<file path="config.mk">
export PLATFORM = asap7
export DESIGN_NAME = filter_channel_scheduler_flat
export DESIGN_NICKNAME = d
export VERILOG_FILES = /design/src/rtl/filter_sched_pkg.sv /design/src/rtl/filter_channel_scheduler_if.sv /design/src/rtl/filter_eval.sv /design/src/rtl/filter_channel_scheduler.sv /design/src/flat_wrapper.sv
export SDC_FILE = /design/constraint.sdc
export NUM_CORES = 1
export LEC_CHECK = 0
export ABC_AREA = 1
export BUFFER_PORTS_ARGS = -buffer_cell BUFx2_ASAP7_75t_R
export CELL_PAD_IN_SITES_DETAIL_PLACEMENT = 1
export CELL_PAD_IN_SITES_GLOBAL_PLACEMENT = 1
export CORE_UTILIZATION = 35
export CORNER = TC
export DETAILED_ROUTE_END_ITERATION = 12
export PLACE_DENSITY_LB_ADDON = 0.1
export SKIP_CTS_REPAIR_TIMING = 1
export SLEW_MARGIN = 25
export SYNTH_ARGS = -nofsm -noshare
export SYNTH_HDL_FRONTEND = slang
export SYNTH_SLANG_ARGS = --single-unit
</file>
<file path="constraint.sdc">
# times in ps, capacitances in fF
create_clock -name clk -period 1235 [get_ports clk]
set_input_delay 61.75 -clock clk [delete_from_list [all_inputs] [get_ports clk]]
set_output_delay 61.75 -clock clk [all_outputs]
set_load 5 [all_outputs]
</file>
<file path="src/rtl/filter_sched_pkg.sv">
// filter_sched_pkg: shared types and defaults for the multi-channel filter scheduler
package filter_sched_pkg;
  localparam int NCH_DEF = 4;
  localparam int W = 4;
  typedef enum logic [1:0] {IDLE, CALC, EMIT} state_e;
  typedef struct packed {
    logic [W-1:0] x1;
    logic [W-1:0] x2;
    logic [W-1:0] x3;
    logic [W-1:0] y1;
    logic [W-1:0] y2;
  } hist_t;
endpackage

</file>
<file path="src/rtl/filter_channel_scheduler_if.sv">
// filter_channel_scheduler_if: per-channel sample inputs and shared result output
interface filter_channel_scheduler_if import filter_sched_pkg::*; #(parameter int NCH = NCH_DEF);
  localparam int CW = $clog2(NCH);
  logic [NCH-1:0]   in_valid;
  logic [NCH*W-1:0] in_data;
  logic [NCH-1:0]   in_ready;
  logic [NCH-1:0]   clr;
  logic             out_valid;
  logic [CW-1:0]    out_chan;
  logic [W-1:0]     out_data;
  logic             busy;
  modport master (output in_valid, in_data, clr, input in_ready, out_valid, out_chan, out_data, busy);
  modport slave (input in_valid, in_data, clr, output in_ready, out_valid, out_chan, out_data, busy);
endinterface

</file>
<file path="src/rtl/filter_eval.sv">
// filter_eval: y = x - x1 + x2 + x3 + y1/2 + y2/4, all modulo 2^W
module filter_eval import filter_sched_pkg::*; (
  input  logic [W-1:0] x_i,
  input  hist_t        hist_i,
  output logic [W-1:0] y_o
);
  assign y_o = x_i - hist_i.x1 + hist_i.x2 + hist_i.x3 + (hist_i.y1 >> 1) + (hist_i.y2 >> 2);
endmodule

</file>
<file path="src/rtl/filter_channel_scheduler.sv">
// filter_channel_scheduler: round-robin time-multiplexing of one filter across NCH channel histories
module filter_channel_scheduler import filter_sched_pkg::*; #(parameter int NCH = NCH_DEF) (
  input logic clk,
  input logic reset,
  filter_channel_scheduler_if.slave bus
);
  localparam int CW = $clog2(NCH);
  state_e        state_q, state_d;
  logic [CW-1:0] rr_q, chan_q, out_chan_q, grant;
  logic [W-1:0]  x_q, y_q, y;
  logic          found;
  hist_t         hist_q [NCH];
  // walk offsets downward so the lowest offset from rr_q wins
  always_comb begin
    grant = rr_q;
    found = 1'b0;
    for (int i = NCH - 1; i >= 0; i--) begin
      if (bus.in_valid[(int'(rr_q) + i) % NCH]) begin
        grant = CW'((int'(rr_q) + i) % NCH);
        found = 1'b1;
      end
    end
  end
  always_comb begin
    state_d = state_q;
    state_d = (state_q == IDLE) ? (found ? CALC : IDLE) : (state_q == CALC) ? EMIT : IDLE;
  end
  filter_eval u_eval (.x_i(x_q), .hist_i(hist_q[chan_q]), .y_o(y));
  always_ff @(posedge clk) begin
    if (reset) begin
      state_q    <= IDLE;
      rr_q       <= '0;
      chan_q     <= '0;
      x_q        <= '0;
      y_q        <= '0;
      out_chan_q <= '0;
    end else begin
      state_q <= state_d;
      if (state_q == IDLE && found) begin
        x_q    <= bus.in_data[W*int'(grant) +: W];
        chan_q <= grant;
      end
      if (state_q == CALC) begin
        y_q        <= y;
        out_chan_q <= chan_q;
      end
      if (state_q == EMIT) rr_q <= (chan_q == CW'(NCH - 1)) ? '0 : chan_q + 1'b1;
    end
  end
  // clr takes priority over the write-back of the sample in flight
  always_ff @(posedge clk) begin
    for (int c = 0; c < NCH; c++) begin
      if (reset || bus.clr[c]) hist_q[c] <= '0;
      else if (state_q == CALC && chan_q == CW'(c))
        hist_q[c] <= '{x1: x_q, x2: hist_q[c].x1, x3: hist_q[c].x2, y1: y, y2: hist_q[c].y1};
    end
  end
  assign bus.in_ready  = (state_q == IDLE && found) ? ({{(NCH-1){1'b0}}, 1'b1} << grant) : '0;
  assign bus.out_valid = state_q == EMIT;
  assign bus.out_chan  = out_chan_q;
  assign bus.out_data  = y_q;
  assign bus.busy      = state_q != IDLE;
endmodule

</file>
<file path="src/flat_wrapper.sv">
// flat-port wrapper written by rule: the top's interface ports become plain ports
module filter_channel_scheduler_flat import filter_sched_pkg::*;
#(parameter int NCH = NCH_DEF)
  (clk, reset, bus_in_valid, bus_in_data, bus_clr, bus_in_ready, bus_out_valid, bus_out_chan, bus_out_data, bus_busy);
  filter_channel_scheduler_if #(.NCH(NCH)) bus_i ();
  input logic clk;
  input logic reset;
  input wire logic [$bits(bus_i.in_valid)-1:0] bus_in_valid;
  input wire logic [$bits(bus_i.in_data)-1:0] bus_in_data;
  input wire logic [$bits(bus_i.clr)-1:0] bus_clr;
  output wire logic [$bits(bus_i.in_ready)-1:0] bus_in_ready;
  output wire logic [$bits(bus_i.out_valid)-1:0] bus_out_valid;
  output wire logic [$bits(bus_i.out_chan)-1:0] bus_out_chan;
  output wire logic [$bits(bus_i.out_data)-1:0] bus_out_data;
  output wire logic [$bits(bus_i.busy)-1:0] bus_busy;
  assign bus_i.in_valid = bus_in_valid;
  assign bus_i.in_data = bus_in_data;
  assign bus_i.clr = bus_clr;
  assign bus_in_ready = bus_i.in_ready;
  assign bus_out_valid = bus_i.out_valid;
  assign bus_out_chan = bus_i.out_chan;
  assign bus_out_data = bus_i.out_data;
  assign bus_busy = bus_i.busy;
  filter_channel_scheduler #(.NCH(NCH)) u_core (.clk(clk), .reset(reset), .bus(bus_i));
endmodule
</file>
==> metrics.yaml, run 1 <==
status: "finished, final reports clean"
avgViaCountPerCell: 6.643
place_area_um2: 71.05
powerDensity_mw_per_mm2: 3674
synthToLayoutAreaGrowth_pct: 8.437
htreeDepth: 3
rr_worst_depth: 11
nets: 598
die_x_um: 15.86
setup_viol: 0
grt_pass1_vias: 4381
fill_cells: 1180
clk_pin_slew_ps: 25
max-vdd-ir-drop_v: 0.0008737
initial_core_util: 0.3532
vias: 4444
drive_above_1_share: 0.2081
end_kind: "register"
cts_tree: "done"
clock_latency_ps: 66
die_h_um: 15.86
synth_comb_area_leader: "compound AO/OA/AOI/OAI gates"
cap_violations: 0
timing.fmax_mhz: 1492
drt-total-wl_mm: 1.438
final_util: 0.3830
cts.sinks: 86
clockBufferDepth: 2
finalSetupTns_ps: 0
diodes: 0
synth-simple-area-share: 0.1770
synth-seq-cells: 86
ys_warn_count: 1
ant_nets: 0
rsz0062_at_grt: "no"
holdPathStages: 3
coreArea_um2: 190.4
critPathLaunchType: "register"
p_leak_nw: 58.47
drc: 0
critPathRequiredTime_ps: 1295
dp_hpwl_mm: 1.046
io_buffers: 37
clock_skew_ps: 4.698
avgRoutedWirePerCell_um: 2.149
final_area_um2: 72.90
slew-limit-headroom: 0.4910
syn-num-nets: 570
synthCells: 535
first_pass_iters: 3
row_count: 51
finalHoldViolCount: 0
crit_arrival_ps: 730
cts_made_buffers: 9
avgSynthCellArea_um2: 0.1257
tightest_slew_ps: 162.9
crit_fanout: 34
gr-usage-all-layers: 0.07342
grt_pass1_wl_mm: 2.271
critPathKind: "reg -> reg"
synth_compound_area_frac: 0.2902
fin_crit_ps: 670.3
synth_xor_area_frac: 0.03145
die-area_um2: 251.5
ys_seq_area_frac: 0.3730
slew_violations: 0
io_pins: 38
grt_max_degree: 35
grt_overflow_total: 0
cts_root_buf: "BUFx4"
drt-initial-drc-count: 90
ys_types: 31
finalWeightedCongestion: 0.5487
finalCritPeriodShare: 0.5427
hold_path.class: "in -> reg"
synth.cell_area_um2: 67.23
synth_adder_area_share: 0.02733
[routing by layer]
metal / vias to the layer above / global-route usage / routed length, µm
M1: 1787 / - / -
M2: 2511 / 0.1632 / 600
M3: 121 / 0.1545 / 745
M4: 25 / 0.01495 / 60
M5: 0 / 0.02313 / 32
M6: 0 / 0 / 0
M7: - / 0 / 0
[through the flow]
step                cells  hold WS [ps]  power (W)  setup slack (ps)
floorplan             535         51.39  0.0002034             652.6
global placement      654         53.87  0.0002170             583.0
detailed placement    654         53.34  0.0002178             561.6
CTS                   669         13.85  0.0002705             564.7
global route          669         14.09  0.0002776             528.7
finish                669         17.14  0.0002678             564.7
[sequential cells by signal, indices dropped and copies added, names as in the netlist, named ones only]
register	flops
u_core.hist_q	68
u_core.bus.out_data	4
u_core.x_q	4
u_core.bus.out_chan	2
u_core.chan_q	2
u_core.rr_q	2
u_core.state_q	2
[where the power goes]
| group | leakage, nW | switching, W | internal (W) |
|---|---|---|---|
| Sequential | 18.9 | 0.00000408 | 0.0000887 |
| Combinational | 37.2 | 0.0000704 | 0.0000498 |
| Clock | 2.39 | 0.0000279 | 0.0000268 |
| Total | 58.5 | 0.000102 | 0.000165 |
[area by class of cell]
class	count	area (µm²)	share of cell area
clock inverter	2	0.1458	0.002000
timing repair buffer	38	2.785	0.03820
tap	102	2.974	0.04080
multi-input combinational	320	35.36	0.4850
sequential	86	25.08	0.3440
inverter	108	4.855	0.06660
clock buffer	13	1.706	0.02340
[logic make-up after synthesis]
kind of cell,count (synthesis)
compound gates,174
simple gates,124
fa+ha+maj,9
xor+xnor,13
flops,86
buf+inv,129
[synth_stat cells]
cell	n	share of area
NOR2x2	6	0.013
NOR2x1	32	0.042
AO22x1	49	0.096
AND2x4	1	0.0022
BUFx2	17	0.018
INVx1	104	0.068
INVx4	2	0.0026
AOI221x1	1	0.0030
BUFx6f	3	0.0065
AND2x2	14	0.018
AOI211x1	2	0.0052
BUFx12f	1	0.0039
XOR2x1	2	0.0052
OAI22x1	3	0.0065
OR3x1	3	0.0039
NAND2x1	44	0.057
XOR2x2	10	0.024
DFFHQNx1	86	0.37
OA211x2	1	0.0017
AOI21x1	14	0.024
FAx1	9	0.027
AO21x1	55	0.072
NAND2x2	11	0.024
OA21x2	13	0.020
AND3x1	9	0.012
XNOR2x2	1	0.0024
AO32x1	16	0.028
INVx3	1	0.0011
OR2x2	4	0.0052
OAI21x1	20	0.035
INVx2	1	0.00087
[cell usage in the layout, fill, tap and decap left out, types with 4 or more instances in the layout]
cell type | synthesis | final
AND2x2 | 14 | 14
AND3x1 | 9 | 9
AO21x1 | 55 | 55
AO22x1 | 49 | 49
AO32x1 | 16 | 16
AOI21x1 | 14 | 14
BUFx2 | 17 | 39
BUFx4 | 0 | 9
DFFHQNx1 | 86 | 86
FAx1 | 9 | 9
INVx1 | 104 | 104
NAND2x1 | 44 | 44
NAND2x2 | 11 | 11
NOR2x1 | 32 | 32
NOR2x2 | 6 | 6
OA21x2 | 13 | 13
OAI21x1 | 20 | 20
OR2x2 | 4 | 4
XOR2x2 | 10 | 10
[path summary, 6_finish.rpt]
path,start,to,slack [ps]
max,register,u_core.hist_q[1][5]$_SDFFCE_PN0P_,565
min,bus_in_data[10],u_core.x_q[2]$_SDFFE_PP0P_,17
max reg2reg,register,u_core.hist_q[1][5]$_SDFFCE_PN0P_,565
min reg2reg,u_core.bus.out_data[0]$_SDFFE_PP0P_,u_core.bus.out_data[0]$_SDFFE_PP0P_,53
[critical path: stages (launching register included)]
cell and delay (ps):
DFFHQNx1 53, BUFx3 46, INVx3 63, AO21x1 36, AO21x1 24, NAND2x1 19, FAx1 70, FAx1 82
FAx1 89, INVx1 32, FAx1 91, AO22x1 45
Note: power is estimated with default switching activity, not from simulation.
==> run 2, diff against run 1 <==
==> constraint.sdc (replaced) <==
# times in ps, capacitances in fF
create_clock -name clk -period 665 [get_ports clk]
set_input_delay 33.25 -clock clk [delete_from_list [all_inputs] [get_ports clk]]
set_output_delay 33.25 -clock clk [all_outputs]
set_load 5 [all_outputs]
==> metrics.yaml, run 2 (synthesis gave the netlist of run 1 again) <==
dr_wl_m4_um: 69  # was 60 µm
htreeDepth: 3  # unchanged
dp_hpwl_mm: 1.034  # was 1.046 mm
tightest_slew_ps: 163.0  # was 162.9 ps
setup_viol: 0  # unchanged
grt_pass1_vias: 4442  # was 4381
clock_skew_ps: 4.173  # was 4.698 ps
slowest_stage: "DFFHQNx1"  # was FAx1
io_buffers: 37  # unchanged
crit_fanout: 17  # was 34
status: "finished, final reports clean"  # unchanged
finalCritPeriodShare: 0.9072  # was 0.5427
grt_pass1_wl_mm: 2.264  # was 2.271 mm
fin_crit_ps: 603.3  # was 670.3 ps
crit_top_cell: "FAx1"  # unchanged
synthToLayoutAreaGrowth_pct: 9.630  # was 8.437%
clk_pin_slew_ps: 26  # was 25 ps
cap_violations: 0  # unchanged
cts_root_buf: "BUFx4"  # unchanged
slew-limit-headroom: 0.4907  # was 0.4910
critPathMaxStageDelay_ps: 88  # was 91 ps
dp_worst_setup_slack_ps: 55.88  # was 561.6 ps
slew_violations: 0  # unchanged
grt_overflow_total: 0  # unchanged
top_register: "u_core.hist_q"  # unchanged
drive_above_1_share: 0.2232  # was 0.2081
r2r_slack_ps: 62  # was 565 ps
largest_reg_flops: 68  # unchanged
first_pass_iters: 4  # was 3
avgRoutedWirePerCell_um: 2.081  # was 2.149 µm
critPathLaunchType: "register"  # unchanged
p_leak_nw: 59.45  # was 58.47 nW
cts_made_buffers: 9  # unchanged
grt_max_degree: 35  # unchanged
coreArea_um2: 190.4  # unchanged
avgViaCountPerCell: 6.597  # was 6.643
vias: 4486  # was 4444
total_power_w: 0.0005002  # was 0.0002678 W
drt-initial-drc-count: 105  # was 90
gr-usage-all-layers: 0.07330  # was 0.07342
end_kind: "register"  # unchanged
max-vdd-ir-drop_v: 0.001394  # was 0.0008737 V
mostFrequentLayoutCells: "INVx1, DFFHQNx1, AO21x1"  # unchanged
finalHoldViolCount: 0  # unchanged
layout_commonest_cell: "INVx1"  # unchanged
clockBufferDepth: 2  # unchanged
die-area_um2: 251.5  # unchanged
clock_latency_ps: 65  # was 66 ps
critPathRequiredTime_ps: 727  # was 1295 ps
drt-total-wl_mm: 1.415  # was 1.438 mm
cts_tree: "done"  # unchanged
io_pins: 38  # unchanged
initial_core_util: 0.3532  # unchanged
hold_path.class: "in -> reg"  # unchanged
cp_cell_sequence: "INVx4 -> AO21x1 -> AO21x1 -> NAND2x1 -> FAx1 -> FAx1 -> FAx1 -> INVx1 -> FAx1 -> AO22x1"  # was BUFx3 -> INVx3 -> AO21x1 -> AO21x1 -> NAND2x1 -> FAx1 -> FAx1 -> FAx1 -> INVx1 -> FAx1 -> AO22x1
timing.final.ws_setup_ps: 61.73  # was 564.7 ps
die_h_um: 15.86  # unchanged
row_count: 51  # unchanged
drc: 0  # unchanged
critPathKind: "reg -> reg"  # unchanged
finalSetupTns_ps: 0  # unchanged
cts.sinks: 86  # unchanged
highest-signal-layer: "M5"  # unchanged
nets: 608  # was 598
finalWeightedCongestion: 0.5494  # was 0.5487
die_x_um: 15.86  # unchanged
diodes: 0  # unchanged
crit_arrival_ps: 665  # was 730 ps
rsz0062_at_grt: "no"  # unchanged
wl_m3_um: 706  # was 745 µm
timing.fmax_mhz: 1658  # was 1492 MHz
ant_nets: 0  # unchanged
wl_m2_um: 609  # was 600 µm
final_util: 0.3872  # was 0.3830
powerDensity_mw_per_mm2: 6786  # was 3674 mW/mm²
==> run 2: changes by cell type in the layout (fill, tap and decap cells not counted), sizes merged <==
cell and delta:
BUF +12, INV -1
==> run 2: final timing paths <==
check | end | startpoint | cells past startpoint
max | u_core.hist_q[3][5]$_SDFFCE_PN0P_ | register | 10
min | u_core.x_q[3]$_SDFFE_PP0P_ | reset | 2
max reg2reg | u_core.hist_q[3][5]$_SDFFCE_PN0P_ | register | 10
min reg2reg | u_core.bus.out_data[0]$_SDFFE_PP0P_ | u_core.bus.out_data[0]$_SDFFE_PP0P_ | 1
==> run 2: per-stage QoR <==
stage	hold WS [ps]	instances	instance area (µm²)
global placement	53.78	655	71.14
global route	0.6491	680	73.70
detailed placement	53.38	655	71.14
finish	4.936	680	73.70
floorplan	40.95	535	67.23
CTS	-15.88	671	73.05
==> run 2: layout make-up <==
| type | count | area (µm²) |
|---|---|---|
| well taps | 102 | 2.974 |
| clock inverters | 1 | 0.07290 |
| clock buffers | 15 | 1.837 |
| fillers | 1175 | 116.7 |
| flip-flops and latches | 86 | 25.08 |
| inverters | 108 | 4.855 |
| multi-input cells | 320 | 35.36 |
| repair buffers | 48 | 3.528 |
==> run 2: metal layers <==
| metal | up-vias | global-route usage |
|---|---|---|
| M2 | 2507 | 0.1683 |
| M3 | 141 | 0.1481 |
| M4 | 29 | 0.01956 |
| M5 | 0 | 0.02049 |
| M6 | 0 | 0 |
| M7 | - | 0 |
| M1 | 1809 | - |
==> run 2: worst max-delay path: cells and delay by family, from the launching register on <==
kind	cells	cell delay (ps)
flops	1	88
compound gates	3	98
buf+inv	2	67
fa+ha+maj	4	325
simple gates	1	19
==> run 2: power by group <==
group / switching [W] / internal [W]
logic: 0.000132 / 0.0000940
clock network: 0.0000517 / 0.0000507
registers: 0.00000678 / 0.000165
==> run 3, diff against run 2 <==
--- a/config.mk
+++ b/config.mk
@@ -7,9 +7,10 @@
 export LEC_CHECK = 0
 export ABC_AREA = 1
 export BUFFER_PORTS_ARGS = -buffer_cell BUFx2_ASAP7_75t_R
+export CAP_MARGIN = 40
 export CELL_PAD_IN_SITES_DETAIL_PLACEMENT = 1
 export CELL_PAD_IN_SITES_GLOBAL_PLACEMENT = 1
-export CORE_UTILIZATION = 35
+export CORE_UTILIZATION = 45
 export CORNER = TC
 export DETAILED_ROUTE_END_ITERATION = 12
 export PLACE_DENSITY_LB_ADDON = 0.1
@@ -17,4 +18,6 @@
 export SLEW_MARGIN = 25
 export SYNTH_ARGS = -nofsm -noshare
 export SYNTH_HDL_FRONTEND = slang
+export SYNTH_HIERARCHICAL = 1
+export SYNTH_MINIMUM_KEEP_SIZE = 0
 export SYNTH_SLANG_ARGS = --single-unit
==> metrics.yaml, run 3 <==
critPathRequiredTime_ps: 725  # was 727 ps
die_x_um: 14.37  # was 15.86 µm
cts.sinks: 86  # unchanged
io_pins: 38  # unchanged
slew-limit-headroom: 0.4961  # was 0.4907
die-area_um2: 206.5  # was 251.5 µm²
powerDensity_mw_per_mm2: 7572  # was 6786 mW/mm²
end_kind: "register"  # unchanged
drt-initial-drc-count: 92  # was 105
finalHoldViolCount: 0  # unchanged
critPathLaunchType: "register"  # unchanged
grt_max_degree: 35  # unchanged
cts_tree: "done"  # unchanged
io_buffers: 37  # unchanged
finalSetupTns_ps: 0  # unchanged
coreArea_um2: 149.6  # was 190.4 µm²
htreeDepth: 3  # unchanged
clock_latency_ps: 64  # was 65 ps
die_h_um: 14.37  # was 15.86 µm
fill_cells: 1026  # was 1175
seqCellArea_um2: 25.08  # unchanged
avgRoutedWirePerCell_um: 1.961  # was 2.081 µm
min_from: "bus_in_data[3]"  # was reset
finalWeightedCongestion: 0.5345  # was 0.5494
timing.fmax_mhz: 1733  # was 1658 MHz
status: "finished, final reports clean"  # unchanged
dp_worst_setup_slack_ps: 89.05  # was 55.88 ps
rr_worst_depth: 12  # was 10
layout_commonest_cell: "INVx1"  # unchanged
holdPathEnd: "u_core/x_q[3]$_SDFFE_PP0P_"  # was u_core.x_q[3]$_SDFFE_PP0P_
cts_root_buf: "BUFx4"  # unchanged
ant_nets: 0  # unchanged
crit_fanout: 17  # unchanged
nets: 616  # was 608
first_pass_iters: 3  # was 4
r2r_slack_ps: 88  # was 62 ps
drive_above_1_share: 0.1870  # was 0.2232
critPathKind: "reg -> reg"  # unchanged
timing.final.ws_setup_ps: 87.90  # was 61.73 ps
cts_made_buffers: 9  # unchanged
dp_hpwl_um: 998.1  # was 1.034 mm
m4_usage: 0.02379  # was 0.01956
grt_pass1_wl_mm: 2.123  # was 2.264 mm
grt_pass1_vias: 4481  # was 4442
avgViaCountPerCell: 6.761  # was 6.597
syn-num-nets: 600  # was 570
clock_skew_ps: 3.853  # was 4.173 ps
drc: 0  # unchanged
mostFrequentLayoutCells: "INVx1, DFFHQNx1, AO21x1"  # unchanged
initial_core_util: 0.4603  # was 0.3532
holdPathStages: 5  # was 2
hold_path.class: "in -> reg"  # unchanged
r2r_end: "u_core/hist_q[0][5]$_SDFFCE_PN0P_"  # was u_core.hist_q[3][5]$_SDFFCE_PN0P_
multi_input_area_um2: 34.53  # was 35.36 µm²
vias: 4550  # was 4486
max-vdd-ir-drop_v: 0.002750  # was 0.001394 V
m3_usage: 0.1591  # was 0.1481
ys_warn_count: 34  # was 1
diodes: 0  # unchanged
row_count: 45  # was 51
drt-total-wl_mm: 1.320  # was 1.415 mm
largest_reg_flops: 68  # unchanged
synth.cell_area_um2: 68.86  # was 67.23 µm²
setup_viol: 0  # unchanged
grt_busiest_layer: "M2"  # unchanged
fin_crit_ps: 577.1  # was 603.3 ps
avgSynthCellArea_um2: 0.1219  # was 0.1257 µm²
top_register: "u_core/hist_q"  # was u_core.hist_q
crit_arrival_ps: 637  # was 665 ps
clk_pin_slew_ps: 24  # was 26 ps
tightest_slew_ps: 161.2  # was 163.0 ps
cap_violations: 0  # unchanged
synthToLayoutAreaGrowth_pct: 5.929  # was 9.630%
synthCells: 565  # was 535
finalCritPeriodShare: 0.8678  # was 0.9072
clockBufferDepth: 2  # unchanged
m2_usage: 0.1843  # was 0.1683
p_leak_nw: 56.63  # was 59.45 nW
grt_overflow_total: 0  # unchanged
slew_violations: 0  # unchanged
gr-usage-all-layers: 0.08006  # was 0.07330
rsz0062_at_grt: "no"  # unchanged
[run 3: worst max path at each step]
stage	from	to	slack (ps)
final	register	u_core/hist_q[0][5]$_SDFFCE_PN0P_	88
after global routing	register	u_core/hist_q[3][5]$_SDFFCE_PN0P_	57
after detailed placement	register	u_core/hist_q[2][5]$_SDFFCE_PN0P_	89
after global placement	register	u_core/hist_q[2][5]$_SDFFCE_PN0P_	96
after CTS	register	u_core/hist_q[0][5]$_SDFFCE_PN0P_	86
after floorplan	register	u_core/hist_q[2][5]$_SDFFCE_PN0P_	97
[run 3: power breakdown]
| part | leakage, nW | internal (W) | switching (W) |
|---|---|---|---|
| logic | 35.6 | 0.000122 | 0.000162 |
| clock network | 2.06 | 0.0000447 | 0.0000488 |
| registers | 18.9 | 0.000168 | 0.00000636 |
| total | 56.6 | 0.000335 | 0.000217 |
[run 3: layer usage]
metal | share of wire | vias to the layer above | routed length, µm
M1 | - | 1837 | -
M2 | 0.45 | 2533 | 588
M3 | 0.47 | 152 | 622
M4 | 0.060 | 28 | 79
M5 | 0.022 | 0 | 29
M6 | 0 | 0 | 0
M7 | 0 | - | 0
[run 3: stage by stage]
step | hold slack (ps) | instances | util | area [µm²] | power [W]
after floorplan | 55.05 | 565 | - | 68.86 | 0.0004350
after global placement | 60.09 | 659 | 0.4764 | 71.27 | 0.0004649
after detailed placement | 60.84 | 659 | 0.4764 | 71.27 | 0.0004672
after CTS | -11.63 | 672 | 0.4871 | 72.87 | 0.0005562
after global routing | 0.3508 | 673 | 0.4876 | 72.94 | 0.0005743
final | 3.749 | 673 | 0.4876 | 72.94 | 0.0005523
[run 3: area by class of cell]
| class | instances | area share |
|---|---|---|
| Clock buffer | 13 | 0.02199 |
| Tap cell | 90 | 0.03598 |
| Sequential cell | 86 | 0.3438 |
| Timing Repair Buffer | 43 | 0.04397 |
| Multi-Input combinational cell | 307 | 0.4733 |
| Inverter | 134 | 0.08095 |
[run 3: critical path, cell delays in order, from the launching register on]
cell and delay [ps]:
DFFHQNx1 57, INVx1 49, AO21x1 36, AO21x1 24
NAND2x1 13, INVx1 13, FAx1 67, FAx1 65
INVx1 22, FAx1 49, BUFx3 29, FAx1 99
AO22x1 49
